==> config.mk <==
export PLATFORM = asap7
export DESIGN_NAME = fl_checkpoint_buf
export DESIGN_NICKNAME = d
export VERILOG_FILES = /design/src/rtl/fl_checkpoint_buf.sv
export SDC_FILE = /design/constraint.sdc
export NUM_CORES = 1
export LEC_CHECK = 0
export ABC_AREA = 1
export BUFFER_PORTS_ARGS = -buffer_cell BUFx3_ASAP7_75t_R
export CAP_MARGIN = 20
export CORE_ASPECT_RATIO = 1.75
export CORE_MARGIN = 1.2
export CORE_UTILIZATION = 26
export CORNER = TC
export CTS_CLUSTER_DIAMETER = 15
export DETAILED_ROUTE_END_ITERATION = 8
export PLACE_DENSITY = 0.54
export SLEW_MARGIN = 15
export SYNTH_ARGS = -nofsm -noshare
export SYNTH_HDL_FRONTEND = slang
export SYNTH_SLANG_ARGS = --single-unit
export TNS_END_PERCENT = 1
==> constraint.sdc <==
# times in ps, capacitances in fF
create_clock -name clock -period 520 [get_ports clock]
set_clock_uncertainty 20 [all_clocks]
set_input_delay 104 -clock clock [delete_from_list [all_inputs] [get_ports clock]]
set_output_delay 104 -clock clock [all_outputs]
set_load 5 [all_outputs]
==> src/rtl/fl_checkpoint_buf.sv <==
// fl_checkpoint_buf
// Branch checkpoint buffer for the free list's rollback port. Each dispatched branch records the
// free-list tail index that follows it and gets a tag. A correct resolve frees the checkpoint
// (retired in order from head); a mispredict drives the saved tail back to the free list and
// squashes the resolving checkpoint plus everything younger.
//
// Ports:
//   clock, reset        system clock, synchronous active-high reset
//   dispatch_en         dispatch group accepted this cycle
//   br_dispatch[1:0]    slot i of the group is a branch
//   FL_idx[1:0]         free-list tail after slot i's allocation
//   br_resolve_en       branch unit resolves a branch this cycle
//   br_resolve_tag      tag of the resolving branch
//   br_mispredict       resolving branch was mispredicted
//   ckpt_ready          enough free entries for every branch in br_dispatch
//   br_tag[1:0]         tag assigned to slot i (always driven)
//   rollback_en         restore the free-list tail this cycle
//   FL_rollback_idx     tail value to restore (0 when rollback_en is low)
//   ckpt_count          number of live checkpoints (registered)
module fl_checkpoint_buf #(
  parameter int unsigned NUM_CKPT = 4,
  parameter int unsigned FL_IDX_W = 5,
  parameter int unsigned TAG_W    = $clog2(NUM_CKPT)
) (
  input  logic                     clock,
  input  logic                     reset,
  input  logic                     dispatch_en,
  input  logic [1:0]               br_dispatch,
  input  logic [1:0][FL_IDX_W-1:0] FL_idx,
  input  logic                     br_resolve_en,
  input  logic [TAG_W-1:0]         br_resolve_tag,
  input  logic                     br_mispredict,
  output logic                     ckpt_ready,
  output logic [1:0][TAG_W-1:0]    br_tag,
  output logic                     rollback_en,
  output logic [FL_IDX_W-1:0]      FL_rollback_idx,
  output logic [TAG_W:0]           ckpt_count
);

  // Entry storage
  logic [NUM_CKPT-1:0] valid_q, valid_d;
  logic [NUM_CKPT-1:0] resolved_q, resolved_d;
  logic [FL_IDX_W-1:0] fl_idx_q [NUM_CKPT];
  logic [FL_IDX_W-1:0] fl_idx_d [NUM_CKPT];

  // Ring pointers; head == tail is disambiguated by count
  logic [TAG_W-1:0] head_q, head_d;
  logic [TAG_W-1:0] tail_q, tail_d;
  logic [TAG_W:0]   count_q, count_d;

  logic [1:0]       nbr;
  logic [TAG_W:0]   free_cnt;
  logic             mispredict_fire;
  logic             resolve_fire;
  logic             alloc;
  logic             retire;
  logic [TAG_W-1:0] keep_len;

  assign nbr      = {1'b0, br_dispatch[0]} + {1'b0, br_dispatch[1]};
  assign free_cnt = (TAG_W+1)'(NUM_CKPT) - count_q;

  assign ckpt_ready = (free_cnt >= (TAG_W+1)'(nbr));

  // Slot 1 takes the entry after slot 0 only if slot 0 is itself a branch
  assign br_tag[0] = tail_q;
  assign br_tag[1] = tail_q + TAG_W'(br_dispatch[0]);

  assign mispredict_fire = br_resolve_en & br_mispredict & valid_q[br_resolve_tag];
  assign resolve_fire    = br_resolve_en & ~br_mispredict & valid_q[br_resolve_tag];

  assign rollback_en     = mispredict_fire;
  assign FL_rollback_idx = mispredict_fire ? fl_idx_q[br_resolve_tag] : '0;

  assign alloc  = dispatch_en & ckpt_ready & ~mispredict_fire;
  // Uses registered resolved bit: an entry resolved this cycle retires next cycle at the earliest
  assign retire = valid_q[head_q] & resolved_q[head_q] & ~mispredict_fire;

  // Number of entries older than the mispredicted tag; they survive the squash
  assign keep_len = br_resolve_tag - head_q;

  always_comb begin
    valid_d    = valid_q;
    resolved_d = resolved_q;
    fl_idx_d   = fl_idx_q;
    head_d     = head_q;
    tail_d     = tail_q;
    count_d    = count_q;

    if (mispredict_fire) begin
      // Squash by age relative to head, so a full ring (head == tail) is handled correctly
      for (int unsigned i = 0; i < NUM_CKPT; i++) begin
        if ((TAG_W'(i) - head_q) >= keep_len) begin
          valid_d[i]    = 1'b0;
          resolved_d[i] = 1'b0;
        end
      end
      tail_d  = br_resolve_tag;
      count_d = {1'b0, keep_len};
    end else begin
      if (resolve_fire) begin
        resolved_d[br_resolve_tag] = 1'b1;
      end

      if (retire) begin
        valid_d[head_q]    = 1'b0;
        resolved_d[head_q] = 1'b0;
        head_d             = head_q + TAG_W'(1);
      end

      // Allocated entries are invalid beforehand, so they never collide with resolve or retire
      if (alloc) begin
        for (int unsigned s = 0; s < 2; s++) begin
          if (br_dispatch[s]) begin
            valid_d[br_tag[s]]    = 1'b1;
            resolved_d[br_tag[s]] = 1'b0;
            fl_idx_d[br_tag[s]]   = FL_idx[s];
          end
        end
        tail_d = tail_q + TAG_W'(nbr);
      end

      count_d = count_q + (TAG_W+1)'(alloc ? nbr : 2'd0) - (TAG_W+1)'(retire);
    end
  end

  always_ff @(posedge clock) begin
    if (reset) begin
      valid_q    <= '0;
      resolved_q <= '0;
      head_q     <= '0;
      tail_q     <= '0;
      count_q    <= '0;
      for (int unsigned i = 0; i < NUM_CKPT; i++) begin
        fl_idx_q[i] <= '0;
      end
    end else begin
      valid_q    <= valid_d;
      resolved_q <= resolved_d;
      head_q     <= head_d;
      tail_q     <= tail_d;
      count_q    <= count_d;
      for (int unsigned i = 0; i < NUM_CKPT; i++) begin
        fl_idx_q[i] <= fl_idx_d[i];
      end
    end
  end

  assign ckpt_count = count_q;

endmodule

==> metrics.md, run 1 <==
| Metric | Value |
|---|---|
| Post-synthesis cell count | `318` |
| CTS tree | `done` |
| I/O pins | `33` |
| Die W | `11.5 um` |
| H-Tree Depth | `2` |
| Post-cts sizing count | `0` |
| Pwr/cell area | `6310 mW/mm^2` |
| YS warnings | `1` |
| #FFs+latches synth | `35` |
| Top post-synthesis cells by area | `DFFHQNx1, NAND2x1, OA21x2, NOR2x1, AOI21x1` |
| Height of the die | `18.4 um` |
| WL M2 | `296 um` |
| Final worst setup slack | `69.8 ps` |
| CP endpoint kind | `output pin` |
| Ys async rst share | `0` |
| Clock-pin slew on the worst setup and hold paths | `21 ps` |
| Post-synthesis sequential area ratio | `0.270` |
| RSZ-0062 raised after global routing | `no` |
| CTS Buf Count | `5` |
| Critical Path Most Common Cell | `BUFx3` |
| GRT Total Usage | `0.0529` |
| Fin crit share | `0.866` |
| Largest net degree at the start of global routing | `19` |
| WL final | `905 um` |
| Status | `finished clean` |
| WL per Instance | `1.95 um` |
| Clock Sinks | `35` |
| Wire length on M3 | `547 um` |
| Post-Syn Area | `37.8 um^2` |
| Tightest Hold Check Type | `reg -> reg` |
| DR WL M4 | `27 um` |
| Final min period | `450 ps` |
| First-pass GRT wire length | `1420 um` |
| IO buf count | `32` |
| Final setup violation count | `0` |
| Max FO, Critical Path | `14` |
| Antenna-violating nets left | `0` |
| Fin. max-slew vios | `0` |
| Fin Hold WS | `33.1 ps` |
| Slew Limit Headroom | `0.622` |
| Clock root buffer | `BUFx4` |
| Netlist cell types | `31` |
| Layout area overhead | `16.2%` |
| Final Util | `0.309` |
| WS Path Type | `in -> out` |
| # Max-Cap Violations | `0` |
| Total number of vias | `2824` |
| FMAX | `2220 MHz` |
| GPL Wtd Cong | `0.530` |
| # diodes | `0` |
| Post-synth top area share | `0.270` |
| Core Region | `142 um^2` |
| Setup_tns | `0 ps` |
| Share of post-route cells with drive strength above 1 | `0.331` |
| Main synth FF type | `DFFHQNx1` |
| DRC errors left | `0` |
| Peak VDD IR | `0.00127 V` |
| Initial DRC Count | `85` |
| Grt ovf | `0` |
| Cell row count | `58` |
| Initial Utilization | `0.266` |
| Max incr delay on CP | `50 ps` |
| Cell Chain, Critical Path | `BUFx3 -> INVx5 -> NOR2x2 -> OAI21x1 -> AOI21x1 -> BUFx3 -> OA21x2 -> BUFx3` |
| Syn avg cell area | `0.119 um^2` |
| Syn Nets | `339` |
| CP startpoint kind | `input port` |
| Slew of the pin with the lowest slew margin | `121 ps` |
| Cell at the slowest stage of the critical path | `BUFx3` |
| Vias/cell | `6.10` |
| # hold bufs at CTS | `0` |
| Setup WS pre-CTS | `54.3 ps` |
| Clk buf depth | `2` |
| CP Data Required Time | `396 ps` |
| Layout Nets | `367` |
| HPWL after DPL | `749 um` |
| Die Area | `211 um^2` |
| Vias in the first global route | `2717` |
| Leakage | `37.9 nW` |
| Tot Pwr | `277 uW` |
| Arr. time, crit path | `326 ps` |
| Post-CTS Setup Inserts | `0` |
| Drt first pass iters | `3` |
| Post-synth top area cell | `DFFHQNx1` |
| Clock Latency Late Sink | `56 ps` |
| Fin. Hold Viols | `0` |
area by class of cell:
type	instances	area, um^2
fillers	692	98.1
well taps	116	3.38
inverters	38	1.87
flip-flops and latches	35	10.2
repair buffers	37	3.24
multi-input cells	229	24.5
clock buffers	8	0.816
worst max-delay path, delay by kind of cell:
family	cells	cell delay [ps]
buf+inv	4	117
simple gates	1	12
compound gates	3	87
metal layers:
layer	track usage	share of wire
M6	0	0
M4	0.00879	0.030
M5	0.0194	0.036
M3	0.130	0.60
M7	0	0
M2	0.0939	0.33
registers in the layout, summed over array words and instances (netlist names):
name,flops
fl_idx_q,20
resolved_q,4
valid_q,4
ckpt_count,3
head_q,2
tail_q,2
metrics by stage:
| step | cells | instance area, um^2 |
|---|---|---|
| global route | 463 | 44.0 |
| CTS | 463 | 44.0 |
| global placement | 455 | 43.1 |
| detailed placement | 455 | 43.1 |
| finish | 463 | 44.0 |
| floorplan | 318 | 37.8 |
kinds of logic after synthesis:
family / count (synthesis) / synth area share
buffers and inverters: 54 / 0.0840
adder cells (fa/ha/maj): 2 / 0.0108
AND/OR/NAND/NOR: 105 / 0.270
flip-flops: 35 / 0.270
AO/OA/AOI/OAI: 113 / 0.328
XOR/XNOR: 9 / 0.0382
report_power, final:
| group | leakage (nW) | internal [mW] | total (mW) | switching [mW] |
|---|---|---|---|---|
| Sequential | 7.77 | 0.0978 | 0.111 | 0.0131 |
| Clock | 0.938 | 0.0263 | 0.0536 | 0.0273 |
| Combinational | 29.2 | 0.0490 | 0.113 | 0.0639 |
layout by cell type, fill, tap and decap left out, drive strengths merged, types with 14 or more instances in the layout:
cell type  count
OA21          26
INV           38
OAI21         14
OA211         15
NOR2          33
AOI21         18
BUF           45
DFFHQN        35
NAND2         42
AO21          22
cell usage after synthesis, types with 3 or more instances:
library cell / count
AO32x1: 10
BUFx2: 12
AND2x2: 4
NOR2x2: 5
OR3x1: 7
OAI21x1: 14
NOR2x1: 28
DFFHQNx1: 35
INVx1: 32
NAND2x1: 40
OA211x2: 15
XNOR2x2: 3
OAI22x1: 5
OA21x2: 26
AOI21x1: 18
NAND3x1: 3
XOR2x2: 6
OA22x2: 3
AND3x1: 9
NOR3x1: 5
AO21x1: 22
worst paths after layout:
kind | startpoint | end | slack (ps) | depth (start not counted)
worst min-delay path | fl_idx_q[18] | fl_idx_q[18] | 33 | 1
worst max register to register | head_q[0] | ckpt_count[2] | 132 | 13
worst max-delay path | br_resolve_tag[0] | FL_rollback_idx[4] | 70 | 8
worst min register to register | fl_idx_q[18] | fl_idx_q[18] | 33 | 1
No activity file was read; power rests on OpenSTA's default activity.
==> inputs of run 2 (changes only) <==
--- a/config.mk
+++ b/config.mk
@@ -9,12 +9,14 @@
 export BUFFER_PORTS_ARGS = -buffer_cell BUFx3_ASAP7_75t_R
 export CAP_MARGIN = 20
 export CORE_ASPECT_RATIO = 1.75
-export CORE_MARGIN = 1.2
+export CORE_MARGIN = 1
 export CORE_UTILIZATION = 26
 export CORNER = TC
 export CTS_CLUSTER_DIAMETER = 15
 export DETAILED_ROUTE_END_ITERATION = 8
+export MAX_ROUTING_LAYER = M5
 export PLACE_DENSITY = 0.54
+export RECOVER_POWER = 50
 export SLEW_MARGIN = 15
 export SYNTH_ARGS = -nofsm -noshare
 export SYNTH_HDL_FRONTEND = slang
==> metrics.md, run 2 (same netlist as run 1, synthesis figures left out) <==
| Metric | Value |
|---|---|
| Cell at the slowest stage of the critical path | `BUFx2 (was BUFx3)` |
| Core Region | `142 um^2 (unchanged)` |
| WHS Path Cells | `1 (unchanged)` |
| Max incr delay on CP | `43 ps (was 50 ps)` |
| Commonest non-fill, non-tap cell in the layout | `NAND2x1 (unchanged)` |
| R2R depth | `13 (unchanged)` |
| Share of post-route cells with drive strength above 1 | `0.318 (was 0.331)` |
| WL M2 | `303 um (was 296 um)` |
| Largest net degree at the start of global routing | `19 (unchanged)` |
| I/O pins | `33 (unchanged)` |
| Layout area overhead | `14.8% (was 16.2%)` |
| Clock root buffer | `BUFx4 (unchanged)` |
| # hold bufs at CTS | `0 (unchanged)` |
| Wire length on M3 | `560 um (was 547 um)` |
| Top reg by flops | `fl_idx_q (unchanged)` |
| GRT Total Usage | `0.0775 (was 0.0529)` |
| DR WL M4 | `34 um (was 27 um)` |
| Slew of the pin with the lowest slew margin | `116 ps (was 121 ps)` |
| Post-CTS Setup Inserts | `0 (unchanged)` |
| Leakage | `37.0 nW (was 37.9 nW)` |
| Max FO, Critical Path | `10 (was 14)` |
| WS Path Type | `in -> out (unchanged)` |
| Initial DRC Count | `83 (was 85)` |
| Final setup violation count | `0 (unchanged)` |
| Most frequent cells in the layout | `NAND2x1, DFFHQNx1, INVx1, NOR2x1, BUFx3 (was NAND2x1, BUFx3, DFFHQNx1, INVx1, NOR2x1)` |
| Total number of vias | `2881 (was 2824)` |
| Grt ovf | `0 (unchanged)` |
| Cell row count | `58 (unchanged)` |
| Pwr/cell area | `6160 mW/mm^2 (was 6310 mW/mm^2)` |
| Cell Chain, Critical Path | `BUFx2 -> INVx5 -> NOR2x1 -> OAI21x1 -> AOI21x1 -> BUFx2 -> INVx4 -> NOR2x1 -> BUFx3 (was BUFx3 -> INVx5 -> NOR2x2 -> OAI21x1 -> AOI21x1 -> BUFx3 -> OA21x2 -> BUFx3)` |
| WL per Instance | `2.05 um (was 1.95 um)` |
| Fin. Hold Viols | `0 (unchanged)` |
| Buf/Inv on CP | `5 (was 4)` |
| CTS Buf Count | `5 (unchanged)` |
| GPL Wtd Cong | `0.657 (was 0.530)` |
| # diodes | `0 (unchanged)` |
| Status | `finished clean (unchanged)` |
| CP startpoint kind | `input port (unchanged)` |
| Peak VDD IR | `0.00139 V (was 0.00127 V)` |
| DRC errors left | `0 (unchanged)` |
| IO buf count | `32 (unchanged)` |
| Clk buf depth | `2 (unchanged)` |
| Drt first pass iters | `2 (was 3)` |
| Post-cts sizing count | `0 (unchanged)` |
| Top Family by Delay on Critical Path | `buffers and inverters (unchanged)` |
| Slew Limit Headroom | `0.637 (was 0.622)` |
| Final min period | `461 ps (was 450 ps)` |
| Largest register FFs | `20 (unchanged)` |
| RSZ-0062 raised after global routing | `no (unchanged)` |
| Vias in the first global route | `2748 (was 2717)` |
| Die Area | `200 um^2 (was 211 um^2)` |
| Fin crit share | `0.887 (was 0.866)` |
| First-pass GRT wire length | `1450 um (was 1420 um)` |
| Fin. max-slew vios | `0 (unchanged)` |
| # Max-Cap Violations | `0 (unchanged)` |
| Initial Utilization | `0.266 (unchanged)` |
| Die W | `11.1 um (was 11.5 um)` |
| Vias/cell | `6.24 (was 6.10)` |
| Fin Hold WS | `33.9 ps (was 33.1 ps)` |
| H-Tree Depth | `2 (unchanged)` |
| Layout Nets | `368 (was 367)` |
| Antenna-violating nets left | `0 (unchanged)` |
| Regs by FF count | `fl_idx_q: 20 flops, resolved_q: 4 flops, valid_q: 4 flops (unchanged)` |
| FMAX | `2170 MHz (was 2220 MHz)` |
| FILL cells | `698 (was 692)` |
| Tot Pwr | `268 uW (was 277 uW)` |
| Clock Latency Late Sink | `56 ps (about the same)` |
| CTS tree | `done (unchanged)` |
| Worst path depth | `9 (was 8)` |
| WL final | `949 um (was 905 um)` |
| Arr. time, crit path | `337 ps (was 326 ps)` |
| CP endpoint kind | `output pin (unchanged)` |
| Clock Sinks | `35 (unchanged)` |
| Setup_tns | `0 ps (unchanged)` |
| HPWL after DPL | `781 um (was 749 um)` |
| CP Data Required Time | `396 ps (about the same)` |
| Clock-pin slew on the worst setup and hold paths | `20 ps (was 21 ps)` |
| Height of the die | `18.0 um (was 18.4 um)` |
| Tightest Hold Check Type | `reg -> reg (unchanged)` |
-- run 2: metrics by stage --
step / utilization / instance area, um^2 / instances / setup slack [ps]
2_1_floorplan: - / 37.8 / 318 / 60.0
3_3_place_gp: 0.304 / 43.2 / 456 / 52.1
3_5_place_dp: 0.304 / 43.2 / 456 / 43.0
4_1_cts: 0.308 / 43.8 / 462 / 76.0
5_1_grt: 0.306 / 43.4 / 462 / 51.4
6_report: 0.306 / 43.4 / 462 / 58.6
-- run 2: worst register-to-register path, delay by kind of cell (launching register included) --
| family | cells | stage delay, ps |
|---|---|---|
| buffers and inverters | 2 | 61 |
| adder cells (fa/ha/maj) | 1 | 26 |
| flip-flops | 1 | 56 |
| AND/OR/NAND/NOR | 6 | 132 |
| AO/OA/AOI/OAI | 2 | 41 |
| XOR/XNOR | 2 | 62 |
-- run 2: where the power goes --
group,leakage [nW],switching [mW],internal [mW]
registers,7.77,0.0136,0.0979
clock network,0.665,0.0256,0.0194
logic,28.6,0.0633,0.0480
-- run 2: area by class of cell --
class,instances,area [um^2],share of cell area
Inverter,38,1.87,0.0430
Multi-Input combinational cell,229,24.2,0.557
Timing Repair Buffer,38,3.19,0.0735
Sequential cell,35,10.2,0.235
Tap cell,116,3.38,0.0779
Clock buffer,6,0.583,0.0134
-- run 2: path summary, 6_finish.rpt --
check	from	slack [ps]	endpoint
min reg2reg	fl_idx_q[16]	34	fl_idx_q[16]
max	br_resolve_tag[0]	59	FL_rollback_idx[1]
min	fl_idx_q[16]	34	fl_idx_q[16]
max reg2reg	head_q[0]	111	ckpt_count[2]
-- run 2: per-layer routing --
layer | share of wire | GRT usage | vias to the layer above
M6 | 0 | - | 0
M4 | 0.036 | 0.00831 | 38
M1 | - | - | 1135
M7 | 0 | - | -
M3 | 0.59 | 0.144 | 127
M2 | 0.32 | 0.103 | 1581
M5 | 0.054 | 0.0285 | 0
==> inputs of run 3 (changes only) <==
--- a/config.mk
+++ b/config.mk
@@ -14,6 +14,7 @@
 export CORNER = TC
 export CTS_CLUSTER_DIAMETER = 15
 export DETAILED_ROUTE_END_ITERATION = 8
+export GPL_TIMING_DRIVEN = 0
 export MAX_ROUTING_LAYER = M5
 export PLACE_DENSITY = 0.54
 export RECOVER_POWER = 50
==> metrics.md, run 3 (same netlist as run 1, synthesis figures left out) <==
| Metric | Value |
|---|---|
| Worst hold path endpoint | `fl_idx_q[16] (unchanged)` |
| Arr. time, crit path | `347 ps (was 337 ps)` |
| Most Crowded Layer GR | `M3 (unchanged)` |
| WL final | `900 um (was 949 um)` |
| CP endpoint kind | `output pin (unchanged)` |
| Post-cts sizing count | `0 (unchanged)` |
| Initial DRC Count | `58 (was 83)` |
| R2R Path End | `ckpt_count[2] (unchanged)` |
| Drt first pass iters | `4 (was 2)` |
| Fin. max-slew vios | `0 (unchanged)` |
| RR Startpoint | `valid_q[2] (was head_q[0])` |
| Fin Hold WS | `32.6 ps (was 33.9 ps)` |
| R2r setup slk | `88 ps (was 111 ps)` |
| # diodes | `0 (unchanged)` |
| # Max-Cap Violations | `0 (unchanged)` |
| Post-CTS Setup Inserts | `0 (unchanged)` |
| Clock Sinks | `35 (unchanged)` |
| R2R depth | `11 (was 13)` |
| Slew of the pin with the lowest slew margin | `108 ps (was 116 ps)` |
| Height of the die | `18.0 um (unchanged)` |
| Total number of vias | `2861 (was 2881)` |
| Peak VDD IR | `0.00123 V (was 0.00139 V)` |
| M2 usage | `0.0994 (was 0.103)` |
| First-pass GRT wire length | `1420 um (was 1450 um)` |
| Vias/cell | `6.09 (was 6.24)` |
| HPWL after DPL | `736 um (was 781 um)` |
| GRT Total Usage | `0.0742 (was 0.0775)` |
| CTS tree | `done (unchanged)` |
| Slew Limit Headroom | `0.664 (was 0.637)` |
| Max FO, Critical Path | `10 (unchanged)` |
| FILL cells | `721 (was 698)` |
| Grt ovf | `0 (unchanged)` |
| M3 Usage GRT | `0.139 (was 0.144)` |
| WS Path Type | `in -> out (unchanged)` |
| Setup_tns | `0 ps (unchanged)` |
| Leakage | `37.8 nW (was 37.0 nW)` |
| Largest register FFs | `20 (unchanged)` |
| Die W | `11.1 um (unchanged)` |
| RSZ-0062 raised after global routing | `no (unchanged)` |
| WL M2 | `297 um (was 303 um)` |
| Seq. cell area | `10.2 um^2 (unchanged)` |
| Clock-pin slew on the worst setup and hold paths | `24 ps (was 20 ps)` |
| M4 global-route usage | `0.00811 (was 0.00831)` |
| Die Area | `200 um^2 (unchanged)` |
| DR WL M4 | `28 um (was 34 um)` |
| WL per Instance | `1.91 um (was 2.05 um)` |
| Vias in the first global route | `2827 (was 2748)` |
| H-Tree Depth | `2 (unchanged)` |
| Core Region | `142 um^2 (unchanged)` |
| DRC errors left | `0 (unchanged)` |
| CTS Buf Count | `5 (unchanged)` |
| IO buf count | `28 (was 32)` |
| Layout Nets | `374 (was 368)` |
| Antenna-violating nets left | `0 (unchanged)` |
| CP Data Required Time | `396 ps (about the same)` |
| Pwr/cell area | `6310 mW/mm^2 (was 6160 mW/mm^2)` |
| WHS Path Cells | `1 (unchanged)` |
| Initial Utilization | `0.266 (unchanged)` |
| Status | `finished clean (unchanged)` |
| GPL Wtd Cong | `0.567 (was 0.657)` |
| Clock Latency Late Sink | `57 ps (was 56 ps)` |
| # hold bufs at CTS | `0 (unchanged)` |
| Wire length on M3 | `534 um (was 560 um)` |
| Clock root buffer | `BUFx4 (unchanged)` |
| Layout area overhead | `16.7% (was 14.8%)` |
| Regs by FF count | `fl_idx_q: 20 flops, resolved_q: 4 flops, valid_q: 4 flops (unchanged)` |
| HP Start | `fl_idx_q[16] (unchanged)` |
| Tightest Hold Check Type | `reg -> reg (unchanged)` |
| Area of the multi-input gates | `24.3 um^2 (was 24.2 um^2)` |
| Final min period | `471 ps (was 461 ps)` |
| Largest net degree at the start of global routing | `13 (was 19)` |
| Clk buf depth | `2 (unchanged)` |
| Top reg by flops | `fl_idx_q (unchanged)` |
| Most frequent cells in the layout | `NAND2x1, DFFHQNx1, INVx1, NOR2x1, OA21x2 (was NAND2x1, DFFHQNx1, INVx1, NOR2x1, BUFx3)` |
| Fin. Hold Viols | `0 (unchanged)` |
| CP startpoint kind | `input port (unchanged)` |
| Fin crit share | `0.905 (was 0.887)` |
| Cell row count | `58 (unchanged)` |
| Commonest non-fill, non-tap cell in the layout | `NAND2x1 (unchanged)` |
| Share of post-route cells with drive strength above 1 | `0.333 (was 0.318)` |
| FMAX | `2120 MHz (was 2170 MHz)` |
| I/O pins | `33 (unchanged)` |
| Final setup violation count | `0 (unchanged)` |
## run 3: cell types whose count changed in the layout (fill, tap and decap cells not counted), sizes merged
cell	change
INV	+2
BUF	+6
## run 3: through the flow
step / util / area [um^2] / power, mW / std cells / worst slack, ps
finish: 0.311 / 44.1 / 0.279 / 470 / 49.2
global route: 0.311 / 44.1 / 0.289 / 470 / 38.0
CTS: 0.313 / 44.5 / 0.283 / 470 / 52.3
detailed placement: 0.307 / 43.7 / 0.231 / 462 / 17.3
global placement: 0.307 / 43.7 / 0.230 / 462 / 17.8
floorplan: - / 37.8 / 0.208 / 318 / 60.0
## run 3: area by class of cell
| class | instances | area share |
|---|---|---|
| inverter | 38 | 0.0419 |
| multi-input combinational | 229 | 0.550 |
| tap | 116 | 0.0766 |
| clock inverter | 2 | 0.00429 |
| timing repair buffer | 28 | 0.0535 |
| sequential | 35 | 0.231 |
| clock buffer | 6 | 0.0142 |
| buffer | 16 | 0.0284 |
## run 3: worst max-delay path: stages
cell and delay, ps:
BUFx2 28, INVx3 26, OAI21x1 21, AOI21x1 54
BUFx2 56, OA21x2 30, BUFx3 23
## run 3: per-layer routing
| metal | vias to the layer above | share of wire |
|---|---|---|
| M1 | 1149 | - |
| M3 | 108 | 0.59 |
| M5 | 0 | 0.043 |
| M6 | 0 | 0 |
| M2 | 1572 | 0.33 |
| M7 | - | 0 |
| M4 | 32 | 0.031 |
## run 3: worst max-delay path by stage
| stage | start | to | depth (start not counted) |
|---|---|---|---|
| 3_3_place_gp | br_resolve_tag[1] | ckpt_count[2] | 12 |
| 5_1_grt | br_resolve_tag[1] | FL_rollback_idx[2] | 7 |
| 6_report | br_resolve_tag[1] | FL_rollback_idx[2] | 7 |
| 3_5_place_dp | br_resolve_tag[1] | ckpt_count[2] | 12 |
| 2_1_floorplan | br_resolve_tag[0] | ckpt_count[2] | 13 |
| 4_1_cts | br_resolve_tag[1] | FL_rollback_idx[2] | 7 |
## run 3: power breakdown
group / leakage [nW] / switching [mW] / total, mW / internal [mW]
Combinational: 29.1 / 0.0668 / 0.116 / 0.0495
Sequential: 7.77 / 0.0101 / 0.108 / 0.0977
Clock: 0.964 / 0.0315 / 0.0546 / 0.0231
